## config.mk

```make
export PLATFORM = asap7
export DESIGN_NAME = i_cache_ctrl
export DESIGN_NICKNAME = d
export VERILOG_FILES = /design/src/rtl/i_cache_ctrl.sv
export SDC_FILE = /design/constraint.sdc
export NUM_CORES = 1
export LEC_CHECK = 0
export ABC_AREA = 1
export BUFFER_PORTS_ARGS = -buffer_cell BUFx2_ASAP7_75t_R
export CAP_MARGIN = 20
export CORE_MARGIN = 1
export CORE_UTILIZATION = 30
export CORNER = BC
export CTS_CLUSTER_SIZE = 28
export DETAILED_ROUTE_END_ITERATION = 8
export GPL_ROUTABILITY_DRIVEN = 0
export GPL_TIMING_DRIVEN = 0
export PLACE_DENSITY = 0.51
export SYNTH_ARGS = -nofsm -noshare
export SYNTH_HDL_FRONTEND = slang
export SYNTH_SLANG_ARGS = --single-unit
```

## constraint.sdc

```tcl
# times in ps, capacitances in fF
create_clock -name CLK -period 600 [get_ports CLK]
set_clock_uncertainty 5 [all_clocks]
set_input_delay 120 -clock CLK [delete_from_list [all_inputs] [get_ports CLK]]
set_output_delay 120 -clock CLK [all_outputs]
set_load 1 [all_outputs]
```

## src/rtl/i_cache_ctrl.sv

```systemverilog
// i_cache_ctrl: direct-mapped read-only instruction cache, 8 sets x 16-byte blocks
// Ports: CLK rising-edge clock; RESET async active-high reset;
//   READ_EN/ADDR CPU fetch request; INSTR/BUSYWAIT fetched word and CPU stall;
//   MEM_READ/MEM_ADDR block-read request; MEM_BUSYWAIT/MEM_READDATA memory stall and block.
module i_cache_ctrl (
   input  logic         CLK,
   input  logic         RESET,
   input  logic         READ_EN,
   input  logic [31:0]  ADDR,
   output logic [31:0]  INSTR,
   output logic         BUSYWAIT,
   output logic         MEM_READ,
   output logic [27:0]  MEM_ADDR,
   input  logic         MEM_BUSYWAIT,
   input  logic [127:0] MEM_READDATA
);
   typedef enum logic [1:0] {IDLE, FETCH, UPDATE} state_t;
   state_t state, state_nx;
   logic [7:0] valid;
   logic [24:0] tags [8];
   logic [127:0] blocks [8];
   logic [24:0] tag;
   logic [2:0] index;
   logic [1:0] offset;
   logic hit, miss;
   logic unused_byte_sel;
   assign tag = ADDR[31:7];
   assign index = ADDR[6:4];
   assign offset = ADDR[3:2];
   assign unused_byte_sel = ^ADDR[1:0];
   assign hit = READ_EN & valid[index] & (tags[index] == tag);
   assign miss = READ_EN & ~hit;
   assign INSTR = blocks[index][{offset, 5'd0} +: 32];
   assign MEM_ADDR = ADDR[31:4];
   always_ff @(posedge CLK or posedge RESET)
      if (RESET) state <= IDLE;
      else state <= state_nx;
   always_comb begin
      state_nx = IDLE;
      BUSYWAIT = 1'b1;
      MEM_READ = 1'b0;
      if (state == IDLE) begin
         BUSYWAIT = miss;
         state_nx = miss ? FETCH : IDLE;
      end else if (state == FETCH) begin
         MEM_READ = 1'b1;
         state_nx = MEM_BUSYWAIT ? FETCH : UPDATE;
      end
   end
   // Only the valid bits are reset; a stale tag/data pair is harmless while its set is invalid.
   always_ff @(posedge CLK or posedge RESET)
      if (RESET) valid <= '0;
      else if (state == UPDATE) valid[index] <= 1'b1;
   always_ff @(posedge CLK)
      if (state == UPDATE) begin
         tags[index] <= tag;
         blocks[index] <= MEM_READDATA;
      end
endmodule

```

==> out/results.ini, run 1 <==
[outcome]
status=finished, final reports clean

[pwr]
report.power.total_mw=13.3
total_leakage_power_nw=546
ir_drop_v=0.00426
power.density_nw_per_um2=14900

[cts]
clkSinkCount=1234
cts_setup_buffers=0
clkLatencyLatePin_ps=81
numCtsBuffers=70
cts_tree=built
clk_pin_slew_ps=17
htreeDepth=3
hold_buffers=0
cts_buffer_depth=3
cts-root-buf=BUFx16f
ctsResizeCount=0

[routing]
vias=61100
routed_via_density=8.33
m3WireLength_um=14300
finalWirelength_um=30900
wire_per_inst_um=4.21
remaining_drc_errors=0
wl_m4_um=3170
detail-route-antenna-nets=0
wl_m2_um=12000
drt_iter0_markers=1204
drt_pre_antenna_iters=7

[yosys]
synth.distinct_cells=34
synth_top_area_frac=0.434
yosys-top-cells-count=DFFHQNx1, OA21x2, NAND2x1, AO21x1, INVx1
seq_area_frac_synth=0.438
async_flop_share=0.00810
netlist_top_cells_area=DFFHQNx1, OA21x2, NAND2x1
syn_area_per_cell_um2=0.128
netlist_area_um2=823
yosysMostFrequentCell=DFFHQNx1
synthCells=6425
yosys_warnings=1
yosys_register_bits=1234
synth.largest_area_cell=DFFHQNx1
synth_ff_type=DFFHQNx1

[placed_design]
port_buffers=194
post-place-ws_ps=48.8
post_dp_cell_area_um2=855
dp.final_hpwl_um=23300

[cells_and_area]
fill_cells=12900
area_delta_synth_final_pct=8.45
multi_input_area_um2=394
antenna_cells=0
regArea_um2=361
post_route_cells_drive_above_1_share=0.312
fin_util=0.327
nets=6864
final_area_um2=893

[sta]
period_share=0.930
layout_setup_ws_ps=41.8
hold_violations=0
fin_setup_tns_ps=0
fmax_mhz=1790
setup_viol=0
slew_headroom=0.653
min_period_ps=558
rsz0062_at_grt=false
tightest_slew_ps=111
drv_slew=0

[grt]
grt_first_pass_wirelength_um=40400
grt_pass1_vias=50900
gr-total-overflow=0
grt_max_degree=26
grt_usage=0.120

[worst_setup_path]
cp.arrival_ps=433
cp.required_ps=475
critPathKind=input port to output port
worst-path-max-fanout=10
endpoint_kind=output port
critPathLaunchType=input port

[die]
start_util=0.302
pin_count=226
coreArea_um2=2730
die_area_um2=2960
die_x_um=54.4
die_y_um=54.4
std_cell_rows=193

[job]
drv_cap=0

[hold_path]
min_path_type=flop to flop

-- stage by stage --
| step | hold WS (ps) | instances |
|---|---|---|
| floorplan | 29.9 | 6434 |
| global placement | 31.3 | 7209 |
| detailed placement | 31.4 | 7209 |
| CTS | 29.3 | 7334 |
| global route | 33.4 | 7334 |
| finish | 32.1 | 7334 |
-- placed cells by master (no fill, tap or decap), types with 9 or more instances in the layout --
| cell | n |
|---|---|
| AND2x2 | 17 |
| BUFx24 | 67 |
| BUFx2 | 662 |
| INVx1 | 674 |
| AO22x1 | 121 |
| NAND2x1 | 979 |
| TIEHIx1 | 10 |
| DFFASRHQNx1 | 10 |
| BUFx3 | 38 |
| AOI22x1 | 39 |
| OA211x2 | 64 |
| DFFHQNx1 | 1224 |
| AO21x1 | 810 |
| BUFx4f | 20 |
| OAI21x1 | 83 |
| BUFx6f | 10 |
| OA21x2 | 1043 |
| AND3x1 | 9 |
| BUFx16f | 9 |
| AOI21x1 | 9 |
| NOR2x1 | 571 |
| OA22x2 | 128 |
| NAND3x1 | 78 |
| BUFx12 | 9 |
| NOR3x1 | 9 |
-- registers in the layout (all words and copies together), names as in the netlist --
name and count:
tags 200, blocks 1024, valid 8, state 2
-- layer usage --
metal	track usage	up-vias	share of wire
M1	-	21500	-
M6	0.00246	8	0.0022
M3	0.237	3703	0.46
M4	0.0427	437	0.10
M2	0.274	35500	0.39
M7	0.00173	-	0.0017
M5	0.0326	12	0.040
-- cell families (layout without fill, tap and decap cells) --
family                    count (synthesis)  count (layout)  share of synthesized area
AOI/OAI and AO/OA                      2313            2313                      0.289
xor gates and xnor gates                 11              11                    0.00214
buffers and inverters                  1190            1509                     0.0837
DFF                                    1234            1234                      0.438
other                                     1              10                  0.0000531
and+or+nand+nor                        1676            1676                      0.187
-- critical path, stage by stage --
cell,delay (ps)
BUFx6f,12
NOR2x2,30
INVx2,22
BUFx2,41
BUFx2,41
OA22x2,32
OA21x2,14
AO221x1,34
AOI22x1,25
BUFx2,19
-- worst paths after layout --
path	slack (ps)	startpoint	endpoint	depth (start not counted)
setup reg to reg	288	state[1]$_DFF_PP0_	blocks[1][63]$_DFFE_PP_	8
hold reg to reg	32	valid[6]$_DFFE_PP0P_	valid[6]$_DFFE_PP0P_	1
setup / recovery	42	ADDR[5]	INSTR[27]	10
min in group asynchronous	49	RESET	state[0]$_DFF_PP0_	2
max in group asynchronous	514	RESET	valid[5]$_DFFE_PP0P_	2
hold / removal	32	valid[6]$_DFFE_PP0P_	valid[6]$_DFFE_PP0P_	1
-- power breakdown --
part	switching [mW]	total (mW)	internal (mW)
combinational	1.67	3.80	2.13
sequential	0.780	6.47	5.70
clock	1.20	3.02	1.82
-- layout make-up --
class | count | share of cell area
repair buffers | 194 | 0.0158
tie cells | 10 | 0.000490
clock inverters | 14 | 0.00152
well taps | 581 | 0.0190
multi-input cells | 4000 | 0.441
inverters | 678 | 0.0333
clock buffers | 111 | 0.0412
flip-flops and latches | 1234 | 0.404
plain buffers | 512 | 0.0438
Power figures use the tool's default switching activity.
==> inputs of run 2 (changes only) <==
Settings changed: ABC_AREA 1 to 0, TNS_END_PERCENT set to 50.
Clock period 600 ps to 680 ps, I/O delays scaled along.
==> run 2 against run 1 <==
Compared with the run above:
- global-route usage decreased by 0.36 points
- sequential cell count unchanged
- clock-buffer cell count increased by 3
- combinational power decreased by 2%
- core utilization increased by 0.16 points
- clock power decreased by 10%
- critical path depth increased by 1
- via count decreased by 2.7%
- register-to-register slack improved by 36 ps
- die area decreased by 4.1%
- worst hold slack improved by 0.78 ps
- critical path type unchanged
- largest cell class unchanged
==> out/results.ini, run 2 <==
[worst_setup_path]
r2r_end=blocks[6][118]$_DFFE_PP_
r2r_setup_slack_ps=323  ; +36 ps
worst-path-max-fanout=10  ; unchanged
cp-endpoint=INSTR[14]
endpoint_kind=output port
ff2ff_path_depth=8  ; unchanged
cp.arrival_ps=458  ; +25 ps
cp.required_ps=539  ; +64 ps
critPathLaunch=ADDR[6]
reg2reg_from=state[0]$_DFF_PP0_
critPathKind=input port to output port
critPathLaunchType=input port

[yosys]
synth.distinct_cells=35  ; +2.9%
yosys-top-cells-count=AO21x1, DFFHQNx1, NOR2x1, BUFx2, AND2x2
async_flop_share=0.00810  ; unchanged
netlist_top_cells_area=DFFHQNx1, AO21x1, NOR2x1
syn_area_per_cell_um2=0.132  ; +3.1%
netlist_area_um2=788  ; -4.2%
yosysMostFrequentCell=AO21x1
synth_ff_type=DFFHQNx1
yosys_register_bits=1234  ; unchanged
synth.largest_area_cell=DFFHQNx1
synth_top_area_frac=0.453  ; +0.0192
yosys_warnings=1  ; unchanged
synthCells=5968  ; -7.1%
seq_area_frac_synth=0.458  ; +0.0194

[cts]
ctsResizeCount=0  ; unchanged
cts_buffer_depth=3  ; unchanged
hold_buffers=0  ; unchanged
clkLatencyLatePin_ps=80  ; about the same
cts_setup_buffers=0  ; unchanged
clkSinkCount=1234  ; unchanged
htreeDepth=3  ; unchanged
clk_pin_slew_ps=13  ; -4 ps
cts-root-buf=BUFx16f
cts_tree=built
numCtsBuffers=70  ; unchanged

[cells_and_area]
nets=6410  ; -6.6%
regArea_um2=361  ; unchanged
fin_util=0.329  ; +0.00157
final_common_cell=AO21x1
fill_cells=12100  ; -6.2%
reg_top3=blocks (1024), tags (200), valid (8)
final_cell_mix=AO21x1, DFFHQNx1, NOR2x1
final_area_um2=859  ; -3.7%
multi_input_area_um2=376  ; -4.5%
largest_reg_flops=1024  ; unchanged
post_route_cells_drive_above_1_share=0.304  ; -0.00842
area_delta_synth_final_pct=9.04
max_flop_register=blocks
antenna_cells=0  ; unchanged
layout.cells.non_filler=6871  ; -6.3%

[pwr]
total_leakage_power_nw=520  ; -4.7%
power.density_nw_per_um2=14700  ; -1.6%
ir_drop_v=0.00374  ; -12%

[routing]
detail-route-antenna-nets=0  ; unchanged
vias=59500  ; -2.7%
finalWirelength_um=28700  ; -7.0%
routed_via_density=8.66  ; +3.9%
drt_iter0_markers=1501  ; +25%
drt_pre_antenna_iters=4  ; -3
wire_per_inst_um=4.18  ; -0.68%
remaining_drc_errors=0  ; unchanged

[job]
drv_cap=0  ; unchanged

[grt]
grt_usage=0.117  ; -0.00363
grt_max_degree=25  ; -3.8%
grt_first_pass_wirelength_um=38100  ; -5.7%
gr-total-overflow=0  ; unchanged
grt_pass1_vias=49700  ; -2.3%

[sta]
min_period_ps=599
period_share=0.881
setup_viol=0  ; unchanged
fin_setup_tns_ps=0  ; unchanged
drv_slew=0  ; unchanged
layout_setup_ws_ps=81.2  ; +39.4 ps
rsz0062_at_grt=false
slew_headroom=0.591  ; -0.0618
fmax_mhz=1670
hold_violations=0  ; unchanged
tightest_slew_ps=131  ; +19.8 ps

[die]
std_cell_rows=189  ; -2.1%
die_y_um=53.3  ; -2.1%
coreArea_um2=2610  ; -4.2%
start_util=0.302  ; about the same
pin_count=226  ; unchanged
die_area_um2=2840  ; -4.1%
die_x_um=53.3  ; -2.1%

[placed_design]
port_buffers=197  ; +1.5%
dp.final_hpwl_um=21400  ; -8.0%
post_dp_cell_area_um2=820  ; -4.1%
post-place-ws_ps=92.7  ; +43.9 ps
placed_cells=6743  ; -6.5%

[hold_path]
min_path_type=flop to flop

[outcome]
status=finished, final reports clean

-- run 2: cell count changes in the layout (fill, tap and decap cells not counted), moves of 70 or more --
cell	change
INVx1	-422
NAND2x1	-761
AND2x2	+426
AO22x1	-121
AO21x1	+692
OA222x2	+110
OA21x2	-942
NAND3x1	-78
BUFx2	+70
NOR2x1	+428
OA211x2	+178
-- run 2: how the worst min path moves through the flow --
stage / from / endpoint / slack (ps) / depth (start not counted)
after floorplan: valid[3]$_DFFE_PP0P_ / valid[3]$_DFFE_PP0P_ / 31 / 1
after global placement: valid[3]$_DFFE_PP0P_ / valid[3]$_DFFE_PP0P_ / 32 / 1
after detailed placement: valid[2]$_DFFE_PP0P_ / valid[2]$_DFFE_PP0P_ / 32 / 1
after CTS: valid[2]$_DFFE_PP0P_ / valid[2]$_DFFE_PP0P_ / 33 / 1
after global routing: valid[3]$_DFFE_PP0P_ / valid[3]$_DFFE_PP0P_ / 34 / 1
final: valid[2]$_DFFE_PP0P_ / valid[2]$_DFFE_PP0P_ / 33 / 1
-- run 2: critical path, stage by stage --
cell     delay [ps]
BUFx2            16
BUFx3            23
BUFx2            35
BUFx2            34
BUFx2            39
BUFx2            33
OA211x2          27
OA211x2          24
AO21x1           23
OA21x2           24
BUFx2            16
-- run 2: routing by layer --
layer | wire [um] | share of wire | global-route usage
M7 | 8 | 0.00028 | 0
M6 | 1 | 0.000035 | 0
M5 | 756 | 0.026 | 0.0223
M4 | 3160 | 0.11 | 0.0437
M3 | 13300 | 0.46 | 0.231
M2 | 11500 | 0.40 | 0.273
-- run 2: power breakdown --
| part | leakage, nW | internal [mW] | switching, mW | total, mW |
|---|---|---|---|---|
| sequential | 183 | 5.27 | 0.911 | 6.18 |
| clock | 39.4 | 1.64 | 1.07 | 2.71 |
| combinational | 297 | 2.23 | 1.48 | 3.71 |
-- run 2: cells by family (layout without fill, tap and decap cells) --
logic type	count (synthesis)	after routing	synth area share
DFF	1234	1234	0.458
and+or+nand+nor	1745	1745	0.194
other	1	10	0.0000555
buffers and inverters	798	1123	0.0655
xor gates and xnor gates	21	21	0.00427
AOI/OAI and AO/OA	2169	2169	0.279
-- run 2: through the flow --
step | total power [mW] | hold slack (ps)
floorplan | 9.40 | 30.6
global placement | 9.91 | 31.8
detailed placement | 9.93 | 32.2
CTS | 12.6 | 32.8
global route | 12.9 | 34.1
finish | 12.6 | 32.9
-- run 2: cell type report --
| cell class | count | area share |
|---|---|---|
| plain buffers | 544 | 0.0471 |
| clock buffers | 114 | 0.0437 |
| clock inverters | 14 | 0.00271 |
| inverters | 254 | 0.0130 |
| multi-input cells | 3935 | 0.437 |
| flip-flops and latches | 1234 | 0.420 |
| well taps | 569 | 0.0193 |
| tie cells | 10 | 0.000509 |
| repair buffers | 197 | 0.0167 |
